==> src/rtl/id_ex_operand_latch.sv <==
// id_ex_operand_latch
// Decode-to-execute pipeline register. Captures register-file read data and
// decoded fields. Bypasses same-cycle writeback data into the operands.
// Detects load-use hazards and inserts bubbles. Refreshes held operands from
// writeback while EX is stalled.
module id_ex_operand_latch #(
    parameter int DATA_WIDTH     = 32,
    parameter int REG_ADDR_WIDTH = 5,
    parameter int CTRL_WIDTH     = 8,
    parameter int MEMREAD_BIT    = 0
) (
    input  logic                      clk,
    input  logic                      reset,
    input  logic                      In_Valid,
    input  logic                      Stall,
    input  logic                      Flush,
    input  logic [REG_ADDR_WIDTH-1:0] Read_Reg_Num_1,
    input  logic [REG_ADDR_WIDTH-1:0] Read_Reg_Num_2,
    input  logic                      Uses_Rs1,
    input  logic                      Uses_Rs2,
    input  logic [DATA_WIDTH-1:0]     Read_Data_1,
    input  logic [DATA_WIDTH-1:0]     Read_Data_2,
    input  logic [REG_ADDR_WIDTH-1:0] Rd,
    input  logic [DATA_WIDTH-1:0]     Imm,
    input  logic [DATA_WIDTH-1:0]     PC,
    input  logic [CTRL_WIDTH-1:0]     Ctrl,
    input  logic                      WB_RegWrite,
    input  logic [REG_ADDR_WIDTH-1:0] WB_Reg_Num,
    input  logic [DATA_WIDTH-1:0]     WB_Data,
    output logic                      Hazard_Stall,
    output logic                      Ex_Valid,
    output logic [DATA_WIDTH-1:0]     Ex_Operand_1,
    output logic [DATA_WIDTH-1:0]     Ex_Operand_2,
    output logic [REG_ADDR_WIDTH-1:0] Ex_Rs1,
    output logic [REG_ADDR_WIDTH-1:0] Ex_Rs2,
    output logic [REG_ADDR_WIDTH-1:0] Ex_Rd,
    output logic [DATA_WIDTH-1:0]     Ex_Imm,
    output logic [DATA_WIDTH-1:0]     Ex_PC,
    output logic [CTRL_WIDTH-1:0]     Ex_Ctrl,
    output logic [15:0]               Bubble_Count
);

    localparam logic [REG_ADDR_WIDTH-1:0] REG_ZERO = {REG_ADDR_WIDTH{1'b0}};
    localparam logic [DATA_WIDTH-1:0]     DATA_ZERO = {DATA_WIDTH{1'b0}};
    localparam logic [CTRL_WIDTH-1:0]     CTRL_ZERO = {CTRL_WIDTH{1'b0}};
    localparam logic [15:0]               CNT_MAX   = 16'hFFFF;

    logic                      ex_valid_q, ex_valid_d;
    logic [DATA_WIDTH-1:0]     ex_op1_q, ex_op1_d;
    logic [DATA_WIDTH-1:0]     ex_op2_q, ex_op2_d;
    logic [REG_ADDR_WIDTH-1:0] ex_rs1_q, ex_rs1_d;
    logic [REG_ADDR_WIDTH-1:0] ex_rs2_q, ex_rs2_d;
    logic [REG_ADDR_WIDTH-1:0] ex_rd_q, ex_rd_d;
    logic [DATA_WIDTH-1:0]     ex_imm_q, ex_imm_d;
    logic [DATA_WIDTH-1:0]     ex_pc_q, ex_pc_d;
    logic [CTRL_WIDTH-1:0]     ex_ctrl_q, ex_ctrl_d;
    logic [15:0]               bubble_count_q, bubble_count_d;

    logic                      hazard_s;
    logic                      wb_hit_rs1_s;
    logic                      wb_hit_rs2_s;
    logic [DATA_WIDTH-1:0]     byp_op1_s;
    logic [DATA_WIDTH-1:0]     byp_op2_s;

    // Register zero reads as zero; a same-cycle writeback to a nonzero source
    // register wins over the stale register-file value.
    function automatic logic [DATA_WIDTH-1:0] bypass_operand(
        input logic [REG_ADDR_WIDTH-1:0] rs,
        input logic [DATA_WIDTH-1:0]     rf_data,
        input logic                      wb_we,
        input logic [REG_ADDR_WIDTH-1:0] wb_num,
        input logic [DATA_WIDTH-1:0]     wb_data
    );
        logic [DATA_WIDTH-1:0] result;
        if (rs == REG_ZERO) begin
            result = DATA_ZERO;
        end else if (wb_we && (wb_num == rs)) begin
            result = wb_data;
        end else begin
            result = rf_data;
        end
        return result;
    endfunction

    // Operand bypass for the load path and load-use hazard detection
    always_comb begin
        byp_op1_s = bypass_operand(Read_Reg_Num_1, Read_Data_1, WB_RegWrite, WB_Reg_Num, WB_Data);
        byp_op2_s = bypass_operand(Read_Reg_Num_2, Read_Data_2, WB_RegWrite, WB_Reg_Num, WB_Data);
        wb_hit_rs1_s = WB_RegWrite && (WB_Reg_Num != REG_ZERO) && (WB_Reg_Num == ex_rs1_q);
        wb_hit_rs2_s = WB_RegWrite && (WB_Reg_Num != REG_ZERO) && (WB_Reg_Num == ex_rs2_q);
        hazard_s = In_Valid && ex_valid_q && ex_ctrl_q[MEMREAD_BIT] && (ex_rd_q != REG_ZERO) &&
                   ((Uses_Rs1 && (ex_rd_q == Read_Reg_Num_1)) ||
                    (Uses_Rs2 && (ex_rd_q == Read_Reg_Num_2)));
        Hazard_Stall = hazard_s || Stall;
    end

    // Next-state selection with priority flush, stall, hazard bubble, load
    always_comb begin
        ex_valid_d     = ex_valid_q;
        ex_op1_d       = ex_op1_q;
        ex_op2_d       = ex_op2_q;
        ex_rs1_d       = ex_rs1_q;
        ex_rs2_d       = ex_rs2_q;
        ex_rd_d        = ex_rd_q;
        ex_imm_d       = ex_imm_q;
        ex_pc_d        = ex_pc_q;
        ex_ctrl_d      = ex_ctrl_q;
        bubble_count_d = bubble_count_q;
        if (Flush) begin
            ex_valid_d = 1'b0;
            ex_ctrl_d  = CTRL_ZERO;
        end else if (Stall) begin
            if (wb_hit_rs1_s) begin
                ex_op1_d = WB_Data;
            end else begin
                ex_op1_d = ex_op1_q;
            end
            if (wb_hit_rs2_s) begin
                ex_op2_d = WB_Data;
            end else begin
                ex_op2_d = ex_op2_q;
            end
        end else if (hazard_s) begin
            ex_valid_d = 1'b0;
            ex_ctrl_d  = CTRL_ZERO;
            if (bubble_count_q != CNT_MAX) begin
                bubble_count_d = bubble_count_q + 16'd1;
            end else begin
                bubble_count_d = bubble_count_q;
            end
        end else begin
            ex_valid_d = In_Valid;
            ex_op1_d   = byp_op1_s;
            ex_op2_d   = byp_op2_s;
            ex_rs1_d   = Read_Reg_Num_1;
            ex_rs2_d   = Read_Reg_Num_2;
            ex_rd_d    = Rd;
            ex_imm_d   = Imm;
            ex_pc_d    = PC;
            if (In_Valid) begin
                ex_ctrl_d = Ctrl;
            end else begin
                ex_ctrl_d = CTRL_ZERO;
            end
        end
    end

    // EX stage state registers with asynchronous clear
    always_ff @(posedge clk or posedge reset) begin
        if (reset) begin
            ex_valid_q     <= 1'b0;
            ex_op1_q       <= DATA_ZERO;
            ex_op2_q       <= DATA_ZERO;
            ex_rs1_q       <= REG_ZERO;
            ex_rs2_q       <= REG_ZERO;
            ex_rd_q        <= REG_ZERO;
            ex_imm_q       <= DATA_ZERO;
            ex_pc_q        <= DATA_ZERO;
            ex_ctrl_q      <= CTRL_ZERO;
            bubble_count_q <= 16'h0000;
        end else begin
            ex_valid_q     <= ex_valid_d;
            ex_op1_q       <= ex_op1_d;
            ex_op2_q       <= ex_op2_d;
            ex_rs1_q       <= ex_rs1_d;
            ex_rs2_q       <= ex_rs2_d;
            ex_rd_q        <= ex_rd_d;
            ex_imm_q       <= ex_imm_d;
            ex_pc_q        <= ex_pc_d;
            ex_ctrl_q      <= ex_ctrl_d;
            bubble_count_q <= bubble_count_d;
        end
    end

    assign Ex_Valid     = ex_valid_q;
    assign Ex_Operand_1 = ex_op1_q;
    assign Ex_Operand_2 = ex_op2_q;
    assign Ex_Rs1       = ex_rs1_q;
    assign Ex_Rs2       = ex_rs2_q;
    assign Ex_Rd        = ex_rd_q;
    assign Ex_Imm       = ex_imm_q;
    assign Ex_PC        = ex_pc_q;
    assign Ex_Ctrl      = ex_ctrl_q;
    assign Bubble_Count = bubble_count_q;

endmodule

==> config.mk <==
export PLATFORM = ihp-sg13g2
export DESIGN_NAME = id_ex_operand_latch
export DESIGN_NICKNAME = d
export VERILOG_FILES = /design/src/rtl/id_ex_operand_latch.sv
export SDC_FILE = /design/constraint.sdc
export NUM_CORES = 1
export LEC_CHECK = 0
export BUFFER_PORTS_ARGS = -buffer_cell sg13g2_buf_4
export CAP_MARGIN = 20
export CORE_ASPECT_RATIO = 1.75
export CORE_MARGIN = 35
export CORE_UTILIZATION = 30
export DETAILED_ROUTE_END_ITERATION = 8
export MAX_ROUTING_LAYER = Metal4
export SYNTH_ARGS = -nofsm -noshare
export SYNTH_HDL_FRONTEND = slang
export SYNTH_SLANG_ARGS = --single-unit
==> constraint.sdc <==
create_clock -name clk -period 5.2 [get_ports clk]
set_clock_uncertainty 0.15 [all_clocks]
set_input_delay 0.78 -clock clk [delete_from_list [all_inputs] [get_ports clk]]
set_output_delay 0.78 -clock clk [all_outputs]
set_load 0.05 [all_outputs]
==> ihp-sg13g2_excerpts/config.mk <==
# Excerpt of ihp-sg13g2/config.mk
# The design's config.mk overrides what is set with ?=.
export DONT_USE_CELLS += \
sg13g2_lgcp_1 \
sg13g2_sighold \
sg13g2_slgcp_1 \
sg13g2_dfrbp_2
export IO_PLACER_V ?= Metal2
export IO_PLACER_H ?= Metal3
export MIN_ROUTING_LAYER    ?= Metal2
export MAX_ROUTING_LAYER    ?= Metal5
==> ihp-sg13g2_excerpts/tech.lef <==
# Excerpt of ihp-sg13g2/lef/sg13g2_tech.lef
LAYER Metal2
  TYPE ROUTING ;
  DIRECTION VERTICAL ;
  PITCH 0.48 ;
  WIDTH 0.20 ;
END Metal2
LAYER Metal3
  TYPE ROUTING ;
  DIRECTION HORIZONTAL ;
  PITCH 0.42 ;
  WIDTH 0.20 ;
END Metal3
LAYER Metal4
  TYPE ROUTING ;
  DIRECTION VERTICAL ;
  PITCH 0.48 ;
  WIDTH 0.20 ;
END Metal4
LAYER Metal5
  TYPE ROUTING ;
  DIRECTION HORIZONTAL ;
  PITCH 0.42 ;
  WIDTH 0.20 ;
END Metal5
# Excerpt of ihp-sg13g2/lef/sg13g2_stdcell.lef
SITE CoreSite
  CLASS CORE ;
  SIZE 0.48 BY 3.78 ;
END CoreSite
==> ihp-sg13g2_excerpts/setRC.tcl <==
# Excerpt of ihp-sg13g2/setRC.tcl
# kohm/um and pF/um, for estimates until the routed wires are extracted.
set_layer_rc -layer Metal2 -resistance 2.53519E-03 -capacitance 1.69121E-04
set_layer_rc -layer Metal3 -resistance 1.54329E-03 -capacitance 1.82832E-04
set_layer_rc -layer Metal4 -resistance 6.31424E-04 -capacitance 1.66454E-04
set_layer_rc -layer Metal5 -resistance 6.84051E-04 -capacitance 8.57431E-05
set_wire_rc -signal -resistance 2.07259E-03 -capacitance 1.73072E-04
set_wire_rc -clock -resistance 2.48603E-03 -capacitance 1.44812E-04
==> ihp-sg13g2_excerpts/cells.lib <==
/* An excerpt, not the whole library; the values are those that the flow read. It holds, for a
   selection of cell families, the type with the most instances after synthesis of the first run.
   Some cells of the worst setup path after layout of the first run are included. Some of that
   path's arcs have their delay table, in full. Where several tables fit an arc's edges, the slowest
   sets its delay; tables that set no delay on this path are left out. Everything else is left out.
   */
/* ihp-sg13g2/lib/sg13g2_stdcell_typ_1p20V_25C.lib */
library (sg13g2_stdcell_typ_1p20V_25C) {
  delay_model : table_lookup;
  capacitive_load_unit (1,pf);
  leakage_power_unit : "1pW";
  time_unit : "1ns";
  voltage_unit : "1V";
  nom_temperature : 25;
  nom_voltage : 1.2;
  operating_conditions (sg13g2_stdcell_typ_1p20V_25C) {
    process : 1;
    temperature : 25;
    voltage : 1.2;
  }
  lu_table_template (TIMING_DELAY_7x7ds1) {
    variable_1 : input_net_transition;
    variable_2 : total_output_net_capacitance;
  }
  cell (sg13g2_a21oi_1) {
    area : 9.072;
    cell_leakage_power : 114.477;
    pin (Y) {
      direction : "output";
      function : "!((A1*A2)+B1)";
      timing () {
        related_pin : "B1";
        timing_sense : negative_unate;
        timing_type : combinational;
        when : "(A1 * !A2)";
        cell_rise (TIMING_DELAY_7x7ds1) {
          index_1 ("0.0186, 0.0966, 0.174, 0.3294, 0.6408, 1.263, 2.5074");
          index_2 ("0.001, 0.0234, 0.039, 0.0648, 0.108, 0.18, 0.3");
          values ( \
            "0.0442518, 0.177882, 0.26846, 0.41776, 0.667508, 1.08338, 1.7764", \
            "0.0714742, 0.213119, 0.303945, 0.453705, 0.703854, 1.11994, 1.81422", \
            "0.0880628, 0.246723, 0.338496, 0.488213, 0.738568, 1.15557, 1.84807", \
            "0.110441, 0.306734, 0.407092, 0.56081, 0.811394, 1.22783, 1.92065", \
            "0.141166, 0.397947, 0.520893, 0.695059, 0.958079, 1.3774, 2.0701", \
            "0.181362, 0.523613, 0.681658, 0.900786, 1.2082, 1.66193, 2.36418", \
            "0.233712, 0.687653, 0.901985, 1.1898, 1.58521, 2.13159, 2.91669" \
          );
        }
      }
    }
    pin (A1) {
      direction : "input";
      capacitance : 0.00301392;
      rise_capacitance : 0.00298592;
      fall_capacitance : 0.00304192;
    }
    pin (A2) {
      direction : "input";
      capacitance : 0.00304949;
      rise_capacitance : 0.00309582;
      fall_capacitance : 0.00300316;
    }
    pin (B1) {
      direction : "input";
      capacitance : 0.00287829;
      rise_capacitance : 0.0029488;
      fall_capacitance : 0.00280779;
    }
  }
  cell (sg13g2_buf_4) {
    area : 14.5152;
    pin (X) {
      direction : "output";
      function : "A";
      timing () {
        related_pin : "A";
        timing_sense : positive_unate;
        timing_type : combinational;
        cell_rise (TIMING_DELAY_7x7ds1) {
          index_1 ("0.0186, 0.0966, 0.174, 0.3294, 0.6408, 1.263, 2.5074");
          index_2 ("0.001, 0.0936, 0.156, 0.2592, 0.432, 0.72, 1.2");
          values ( \
            "0.0708627, 0.146472, 0.190494, 0.262318, 0.382614, 0.582578, 0.915767", \
            "0.112562, 0.189354, 0.233147, 0.305124, 0.425221, 0.625319, 0.958699", \
            "0.142069, 0.221334, 0.264958, 0.336668, 0.456993, 0.657009, 0.989728", \
            "0.186016, 0.270647, 0.313167, 0.384914, 0.504516, 0.704125, 1.03711", \
            "0.250398, 0.343617, 0.387176, 0.458528, 0.576566, 0.774763, 1.10751", \
            "0.343592, 0.452729, 0.497676, 0.567669, 0.685707, 0.882699, 1.21466", \
            "0.476174, 0.609273, 0.659483, 0.731131, 0.84833, 1.04444, 1.3752" \
          );
        }
      }
    }
    pin (A) {
      direction : "input";
      capacitance : 0.00370215;
      rise_capacitance : 0.0038592;
      fall_capacitance : 0.00354511;
    }
  }
  cell (sg13g2_dfrbpq_1) {
    area : 48.9888;
    cell_leakage_power : 510.516;
    pin (Q) {
      direction : "output";
      function : "IQ";
    }
    pin (CLK) {
      direction : "input";
      capacitance : 0.00276968;
      rise_capacitance : 0.00296935;
      fall_capacitance : 0.00253673;
    }
    pin (D) {
      direction : "input";
      capacitance : 0.00141962;
      rise_capacitance : 0.00140953;
      fall_capacitance : 0.00142972;
    }
    pin (RESET_B) {
      direction : "input";
      capacitance : 0.00508666;
      rise_capacitance : 0.00509659;
      fall_capacitance : 0.00507838;
    }
    ff (IQ,IQN) {
      clear : "RESET_B'";
      clocked_on : "CLK";
      next_state : "D";
    }
  }
  cell (sg13g2_mux2_1) {
    area : 18.144;
    cell_leakage_power : 246.339;
    pin (X) {
      direction : "output";
      function : "(!S*A0)+(S*A1)";
    }
    pin (A0) {
      direction : "input";
      capacitance : 0.00278055;
      rise_capacitance : 0.00282301;
      fall_capacitance : 0.00273808;
    }
    pin (A1) {
      direction : "input";
      capacitance : 0.00288461;
      rise_capacitance : 0.0029269;
      fall_capacitance : 0.00284232;
    }
    pin (S) {
      direction : "input";
      capacitance : 0.00505031;
      rise_capacitance : 0.00509659;
      fall_capacitance : 0.00500403;
    }
  }
  cell (sg13g2_nor4_1) {
    area : 10.8864;
    cell_leakage_power : 99.7618;
    pin (Y) {
      direction : "output";
      function : "!(A+B+C+D)";
    }
    pin (A) {
      direction : "input";
      capacitance : 0.00298675;
      rise_capacitance : 0.0029524;
      fall_capacitance : 0.00302109;
    }
    pin (B) {
      direction : "input";
      capacitance : 0.003003;
      rise_capacitance : 0.00299387;
      fall_capacitance : 0.00301212;
    }
    pin (C) {
      direction : "input";
      capacitance : 0.00297233;
      rise_capacitance : 0.00298617;
      fall_capacitance : 0.00295848;
    }
    pin (D) {
      direction : "input";
      capacitance : 0.00283259;
      rise_capacitance : 0.00292446;
      fall_capacitance : 0.00274073;
    }
  }
  cell (sg13g2_xor2_1) {
    area : 14.5152;
    cell_leakage_power : 184.817;
    pin (X) {
      direction : "output";
      function : "(A^B)";
    }
    pin (A) {
      direction : "input";
      capacitance : 0.00574527;
      rise_capacitance : 0.00581365;
      fall_capacitance : 0.00567688;
    }
    pin (B) {
      direction : "input";
      capacitance : 0.00513561;
      rise_capacitance : 0.00521677;
      fall_capacitance : 0.00505445;
    }
  }
}
---- Use of the excerpt's cells after synthesis of the first run ----
cells by type
  cell              count  total area (µm²)
  dfrbpq_1          168    8230.1
  mux2_1            82     1487.8
  nor4_1            79     860.0
  a21oi_1           67     607.8
  xor2_1            30     435.5
  buf_4             9      130.6
  other types (22)  229    2374.4
  total             664    14126.3

---- Slew, load and delay along the final worst setup path of the first run ----
Loads are pin plus wire capacitance. Wire resistance can move a delay away from a plain table lookup.
start of the path
  kind .................................... input-to-reg
  input arrival ........................... 0.7800 ns
arc by arc
  cell      arc    transitions  wire delay to the input (ns)  input transition (ns)  load capacitance (pF)  arc delay (ns)  arrival at the output (ns)
  buf_4     A->X   rise->rise   0.0001                        0.0002                 0.0244                 0.0800          0.8601
  xor2_1    B->X   rise->rise   0.0004                        0.0393                 0.0089                 0.1287          0.9892
  nor4_2    D->Y   rise->fall   0.0001                        0.1053                 0.0101                 0.0642          1.0535
  a221oi_1  A1->Y  fall->rise   0.0001                        0.0475                 0.0412                 0.4743          1.5279
  buf_1     A->X   rise->rise   0.0026                        0.5602                 0.0382                 0.2777          1.8081
  buf_1     A->X   rise->rise   0.0006                        0.1631                 0.0363                 0.2031          2.0119
  buf_1     A->X   rise->rise   0.0009                        0.1537                 0.0261                 0.1726          2.1853
  buf_1     A->X   rise->rise   0.0002                        0.1129                 0.0335                 0.1817          2.3672
  buf_1     A->X   rise->rise   0.0004                        0.1422                 0.0342                 0.1918          2.5594
  nor4_1    B->Y   rise->fall   0.0006                        0.1453                 0.0041                 0.0859          2.6459
  a21oi_1   B1->Y  fall->rise   0.0000                        0.0566                 0.0052                 0.0830          2.7290
end of the path
  arrival time ............................ 2.7290 ns
  data required time ...................... 5.2083 ns
  slack ................................... 2.4793 ns

==> results of run 1 <==
==> path summary, 6_finish.rpt <==
path,start,endpoint,slack (ps),cells past startpoint
min in group asynchronous,reset,Ex_Imm[14]$_DFFE_PP0P_,650,2
hold / removal,Ex_Ctrl[6]$_DFFE_PP0P_,Ex_Ctrl[6]$_DFFE_PP0P_,130,2
setup / recovery,Read_Reg_Num_1[0],Ex_Operand_1[7]$_DFFE_PP0P_,2480,11
hold reg to reg,Ex_Ctrl[6]$_DFFE_PP0P_,Ex_Ctrl[6]$_DFFE_PP0P_,130,2
max in group asynchronous,reset,Bubble_Count[15]$_DFFE_PP0P_,3080,7
setup reg to reg,Ex_Rd[1]$_DFFE_PP0P_,Ex_Operand_1[7]$_DFFE_PP0P_,2730,10
==> state kept, by name, indices dropped and copies added (netlist names) <==
register	cells
Ex_Imm	32
Ex_Operand_1	32
Ex_Ctrl	8
Ex_Rs1	5
Ex_Rs2	5
Ex_Valid	1
Ex_Operand_2	32
Bubble_Count	16
Ex_Rd	5
Ex_PC	32
==> critical path: cells and delay by family <==
kind | cells | cell delay, ps
AO/OA/AOI/OAI | 2 | 550
XOR/XNOR | 1 | 130
buffers and inverters | 6 | 1100
AND/OR/NAND/NOR | 2 | 150
==> stage by stage <==
step	utilization (%)	setup WS [ps]	hold WS, ps
3_3_place_gp	41.70	2239	124.9
6_report	46.58	2479	133.2
5_1_grt	46.58	2369	150.8
3_5_place_dp	41.70	2208	131.1
4_1_cts	46.58	2558	137.3
2_1_floorplan	-	1206	256.8
==> report_power, final <==
part	switching, uW	internal, uW
clock	502	1370
sequential	73.7	1930
combinational	500	344
==> synthesized netlist by cell type <==
| master | n |
|---|---|
| a21o_1 | 4 |
| a21oi_1 | 67 |
| a221oi_1 | 5 |
| a22oi_1 | 65 |
| and2_1 | 3 |
| and4_1 | 2 |
| buf_1 | 29 |
| buf_16 | 1 |
| buf_2 | 18 |
| buf_4 | 9 |
| buf_8 | 9 |
| dfrbpq_1 | 168 |
| inv_1 | 12 |
| mux2_1 | 82 |
| nand2_1 | 29 |
| nand2b_1 | 1 |
| nand3_1 | 7 |
| nand3b_1 | 1 |
| nand4_1 | 2 |
| nor2_1 | 5 |
| nor3_1 | 7 |
| nor4_1 | 79 |
| nor4_2 | 4 |
| o21ai_1 | 11 |
| or2_1 | 2 |
| or3_1 | 2 |
| xnor2_1 | 10 |
| xor2_1 | 30 |
==> layer usage <==
metal	vias up	global-route usage (%)	part of all wire, %
Metal1	3507	-	-
Metal4	0	0.05105	0.95
Metal5	-	-	0
Metal3	98	13.45	50
Metal2	3229	17.14	49
==> cell families after synthesis <==
group / after synthesis / share of synthesized area (%)
AO/OA/AOI/OAI: 152 / 10.87
flip-flops: 168 / 58.26
multiplexers: 82 / 10.53
buffers and inverters: 78 / 5.857
AND/OR/NAND/NOR: 144 / 10.37
XOR/XNOR: 40 / 4.110
==> layout make-up <==
| class | instances | area [um2] | share of cell area, % |
|---|---|---|---|
| Multi-Input combinational cell | 418 | 5071 | 23.46 |
| Clock inverter | 8 | 43.55 | 0.2015 |
| Timing Repair Buffer | 460 | 5982 | 27.68 |
| Sequential cell | 168 | 8230 | 38.08 |
| Clock buffer | 49 | 2223 | 10.28 |
| Inverter | 12 | 65.32 | 0.3022 |
==> summary.txt, run 1 <==
Floorplanning
  – Core area: 0.04640 mm2
  – Die Wd: 234.1 um
  – Std cell rows: 75
  – IO Count: 365
  – Tap Cells: 0
  – DIE HEIGHT: 357.1 um
  – Total die area: 0.08358 mm2
  – Initial Utilization: 30.45%

Setup path
  – CP Max Fanout: 8
  – Crit path largest cell delay: 470 ps
  – CP Cell Sequence: buf_4, xor2_1, nor4_2, a221oi_1, buf_1, buf_1, buf_1, buf_1, buf_1, nor4_1, a21oi_1
  – Critical Path AT: 2730 ps
  – WS Path Type: in -> reg
  – CP Data Required Time: 5210 ps
  – Nature of the critical path startpoint: input port
  – Crit. End Element: register
  – CP max stage cell: a221oi_1
  – Top cell by count, worst path: buf_1

Global route
  – Total gr overflow: 0
  – Total track usage: 10.46%
  – Largest net degree at the start of global routing: 17
  – Vias in the first global route: 7419
  – Initial antenna violation count: 0
  – First-pass GRT wire length: 66920 um

Route
  – DRT iter0 DRCs: 348
  – Routed wire length: 48420 um
  – Drc violations: 0
  – Metal2 wire length: 23590 um
  – Metal3 wire len: 24370 um
  – First-pass DRT Iterations: 4
  – Total number of vias: 6834
  – Via/cell ratio: 6.129
  – DR WL Metal4: 461 um
  – WL/cell: 43.43 um
  – Routed Antenna Nets: 0

CTS
  – Clock tree sinks: 168
  – CTS tree: built
  – Maximum level of the CTS H-tree: 5
  – TritonCTS Buffers: 49
  – Clock Tree Buf Depth: 3
  – Clk slew on worst S/H paths: 20 ps
  – Hold_buf cts: 0
  – Clock latency on the worst-skew pair: 290 ps
  – Setup bufs post-CTS: 0
  – CTS resizes: 0
  – CTS root buffer: buf_16

Timing
  – Worst-Margin Slew: 937.7 ps
  – RSZ-0062 raised after global routing: false
  – Minimum clock period: 2721 ps
  – Slew Limit Fails: 0
  – Final worst-path cycle share: 52.32%
  – Final setup TNS: 0 ps
  – Fmax: 367.5 MHz
  – Final Setup Violations: 0
  – Count of final hold-check violations: 0
  – Max-fanout violation count: 1
  – Max transition margin: 62.60%

Final layout
  – Non-Filler Instances: 1115
  – Commonest non-fill, non-tap cell in the layout: buf_4
  – Fraction of layout cells with a size suffix above 1: 37.49%
  – Layout Nets: 1305
  – Final Cell Area: 0.02161 mm2
  – Area growth from synthesis to layout: 52.99%
  – # fillers: 2608
  – Most frequent cells in the layout: buf_4, dfrbpq_1, buf_1
  – Ant. Diodes: 0

Worst hold path
  – Hold crit path type: reg -> reg

Power
  – Power Dens Cells: 218.4 mW/mm2
  – Power Total: 4721 uW
  – Pleak: 1.764 uW
  – VDD IR-drop max: 0.002976 V

Placement
  – DP Area: 0.01935 mm2
  – GP Congestion: 0.7563
  – IO Port Bufs: 364
  – Dpl hpwl: 41580 um
  – Post-Place Cells: 1058

Synthesis
  – Top cell type's share of synthesized area: 58.26%
  – Syn avg cell area: 21.28 um2
  – Register area share after synthesis: 58.26%
  – Syn nets: 860
  – Dominant cell type by area after synthesis: dfrbpq_1
  – Ys Warns: 1
  – Register bit total from synthesis: 168
  – Area contributors post-synth: dfrbpq_1, mux2_1, nor4_1
  – Synth unique cells: 28
  – Netlist Area Pre-Place: 0.01413 mm2
  – Syn Inst Count: 664

Job
  – Max Cap Viol: 0

Status
  – Failing checks: fanout limit
  – Run status: finished, violations left
No activity file was read; power rests on OpenSTA's default activity.
==> inputs of run 2 (changes only) <==
Clock period 5.2 ns to 2.6 ns, I/O delays scaled along.
==> summary.txt, run 2 (synthesis gave the netlist of run 1 again) <==
Status
  – Run status: finished, violations left
  – Failing checks: fanout limit

CTS
  – Clock latency on the worst-skew pair: 290 ps
  – TritonCTS Buffers: 49
  – CTS root buffer: buf_16
  – Setup bufs post-CTS: 0
  – Clk slew on worst S/H paths: 20 ps
  – CTS resizes: 0
  – CTS tree: built
  – Hold_buf cts: 0
  – Maximum level of the CTS H-tree: 5
  – Clock tree sinks: 168
  – Clock Tree Buf Depth: 3

Final layout
  – Most frequent cells in the layout: buf_4, dfrbpq_1, buf_1
  – Ant. Diodes: 0
  – Layout Nets: 1331
  – # fillers: 2670
  – Area growth from synthesis to layout: 54.54%
  – Commonest non-fill, non-tap cell in the layout: buf_4
  – Non-Filler Instances: 1141
  – Fraction of layout cells with a size suffix above 1: 37.42%
  – Final Cell Area: 0.02183 mm2

Route
  – Routed Antenna Nets: 0
  – First-pass DRT Iterations: 4
  – DRT iter0 DRCs: 314
  – Total number of vias: 6858
  – Drc violations: 0
  – Metal2 wire length: 23400 um
  – Routed wire length: 48440 um
  – WL/cell: 42.45 um
  – Via/cell ratio: 6.011
  – Metal3 wire len: 23740 um
  – DR WL Metal4: 1295 um

Power
  – Reg power frac: 42.5%
  – Pint: 7294 uW
  – Psw: 2150 uW
  – Pleak: 1.737 uW
  – Power Dens Cells: 432.6 mW/mm2
  – VDD IR-drop max: 0.006437 V
  – Sw Share: 22.76%
  – Clk network pwr share: 39.6%
  – Comb power frac: 17.9%

Floorplanning
  – Die Wd: 234.1 um
  – DIE HEIGHT: 357.1 um
  – Total die area: 0.08358 mm2
  – Std cell rows: 75
  – Core area: 0.04640 mm2
  – IO Count: 365
  – Initial Utilization: 30.45%
  – Tap Cells: 0

Timing
  – Count of final hold-check violations: 0
  – Worst-Margin Slew: 487.9 ps
  – RSZ-0062 raised after global routing: false
  – Minimum clock period: 2001 ps
  – Final worst-path cycle share: 76.97%
  – Max-fanout violation count: 1
  – Slew Limit Fails: 0
  – Max transition margin: 80.54%
  – Final setup TNS: 0 ps
  – Final Setup Violations: 0
  – Fmax: 499.7 MHz

Setup path
  – CP max stage cell: dfrbpq_1
  – WP buf/inv: 2
  – CP Cell Sequence: xor2_1, nor4_2, a22oi_1, buf_1, o21ai_1, buf_4
  – CP Data Required Time: 2060 ps
  – Crit path largest cell delay: 270 ps
  – Critical Path AT: 1460 ps
  – FF-to-FF path depth: 8
  – Crit. End Element: primary output
  – WS Path Type: reg -> out
  – Cell depth of the worst setup path: 6
  – Nature of the critical path startpoint: register
  – CP Max Fanout: 6
  – Cell family with most CP delay: buffers and inverters

Job
  – Max Cap Viol: 0

Global route
  – Initial antenna violation count: 0
  – First-pass GRT wire length: 66470 um
  – Largest net degree at the start of global routing: 17
  – Vias in the first global route: 7396
  – Total track usage: 10.32%
  – Total gr overflow: 0

Placement
  – GP Congestion: 0.7417
  – DP Area: 0.01957 mm2
  – IO Port Bufs: 364
  – Post-Place Cells: 1084
  – Dpl hpwl: 41310 um

Worst hold path
  – Hold crit path type: in -> reg
  – Hold Path Cell Cnt: 3
run 2: cell types whose count changed in the layout (fill, tap and decap cells not counted):
cell,previous run,this run
inv_1,20,19
buf_1,95,113
buf_2,1,8
buf_8,0,1
inv_2,0,1
run 2: tightest hold or removal path, stage by stage:
cell and delay (ps):
buf_4 60, nand2_1 40, o21ai_1 50
run 2: path summary, 6_finish.rpt:
check / startpoint / to / slack [ps]
worst max-delay path: Ex_Rd[1]$_DFFE_PP0P_ / Hazard_Stall / 600
worst min-delay path: Ctrl[0] / Ex_Ctrl[0]$_DFFE_PP0P_ / 120
worst max register to register: Ex_Rd[1]$_DFFE_PP0P_ / Ex_Imm[3]$_DFFE_PP0P_ / 670
worst min register to register: Ex_Ctrl[2]$_DFFE_PP0P_ / Ex_Ctrl[2]$_DFFE_PP0P_ / 130
max in group asynchronous: reset / Ex_Imm[21]$_DFFE_PP0P_ / 1300
min in group asynchronous: reset / Ex_Operand_1[6]$_DFFE_PP0P_ / 340
run 2: metrics by stage:
step / util (%) / total power (uW) / hold WS, ps / worst slack, ps
2_1_floorplan: - / 4949 / 256.8 / 397.7
3_3_place_gp: 42.15 / 5738 / 126.2 / 494.8
6_report: 47.05 / 9446 / 121.0 / 598.7
3_5_place_dp: 42.17 / 5755 / 131.5 / 457.9
5_1_grt: 47.05 / 9748 / 45.21 / 455.1
4_1_cts: 47.05 / 9528 / 90.41 / 567.8
run 2: layout make-up:
class	instances	area [um2]	area share, %
clock buffers	49	2223	10.18
clock inverters	8	43.55	0.1994
inverters	12	67.13	0.3075
multi-input cells	418	5071	23.23
flip-flops and latches	168	8230	37.69
repair buffers	486	6200	28.39
run 2: routing by layer:
metal   part of all wire [%]  GRT usage, %
Metal2                    48         17.13
Metal3                    49         12.95
Metal5                     0             -
Metal4                   2.7        0.2093
run 2: power groups by stage:
stage	Clock, uW	Sequential, uW	Combinational (uW)
global placement	0	4030	1710
floorplan	0	4560	389
finish	3740	4010	1690
CTS	3780	4020	1730
global route	3910	4040	1800
detailed placement	0	4030	1720
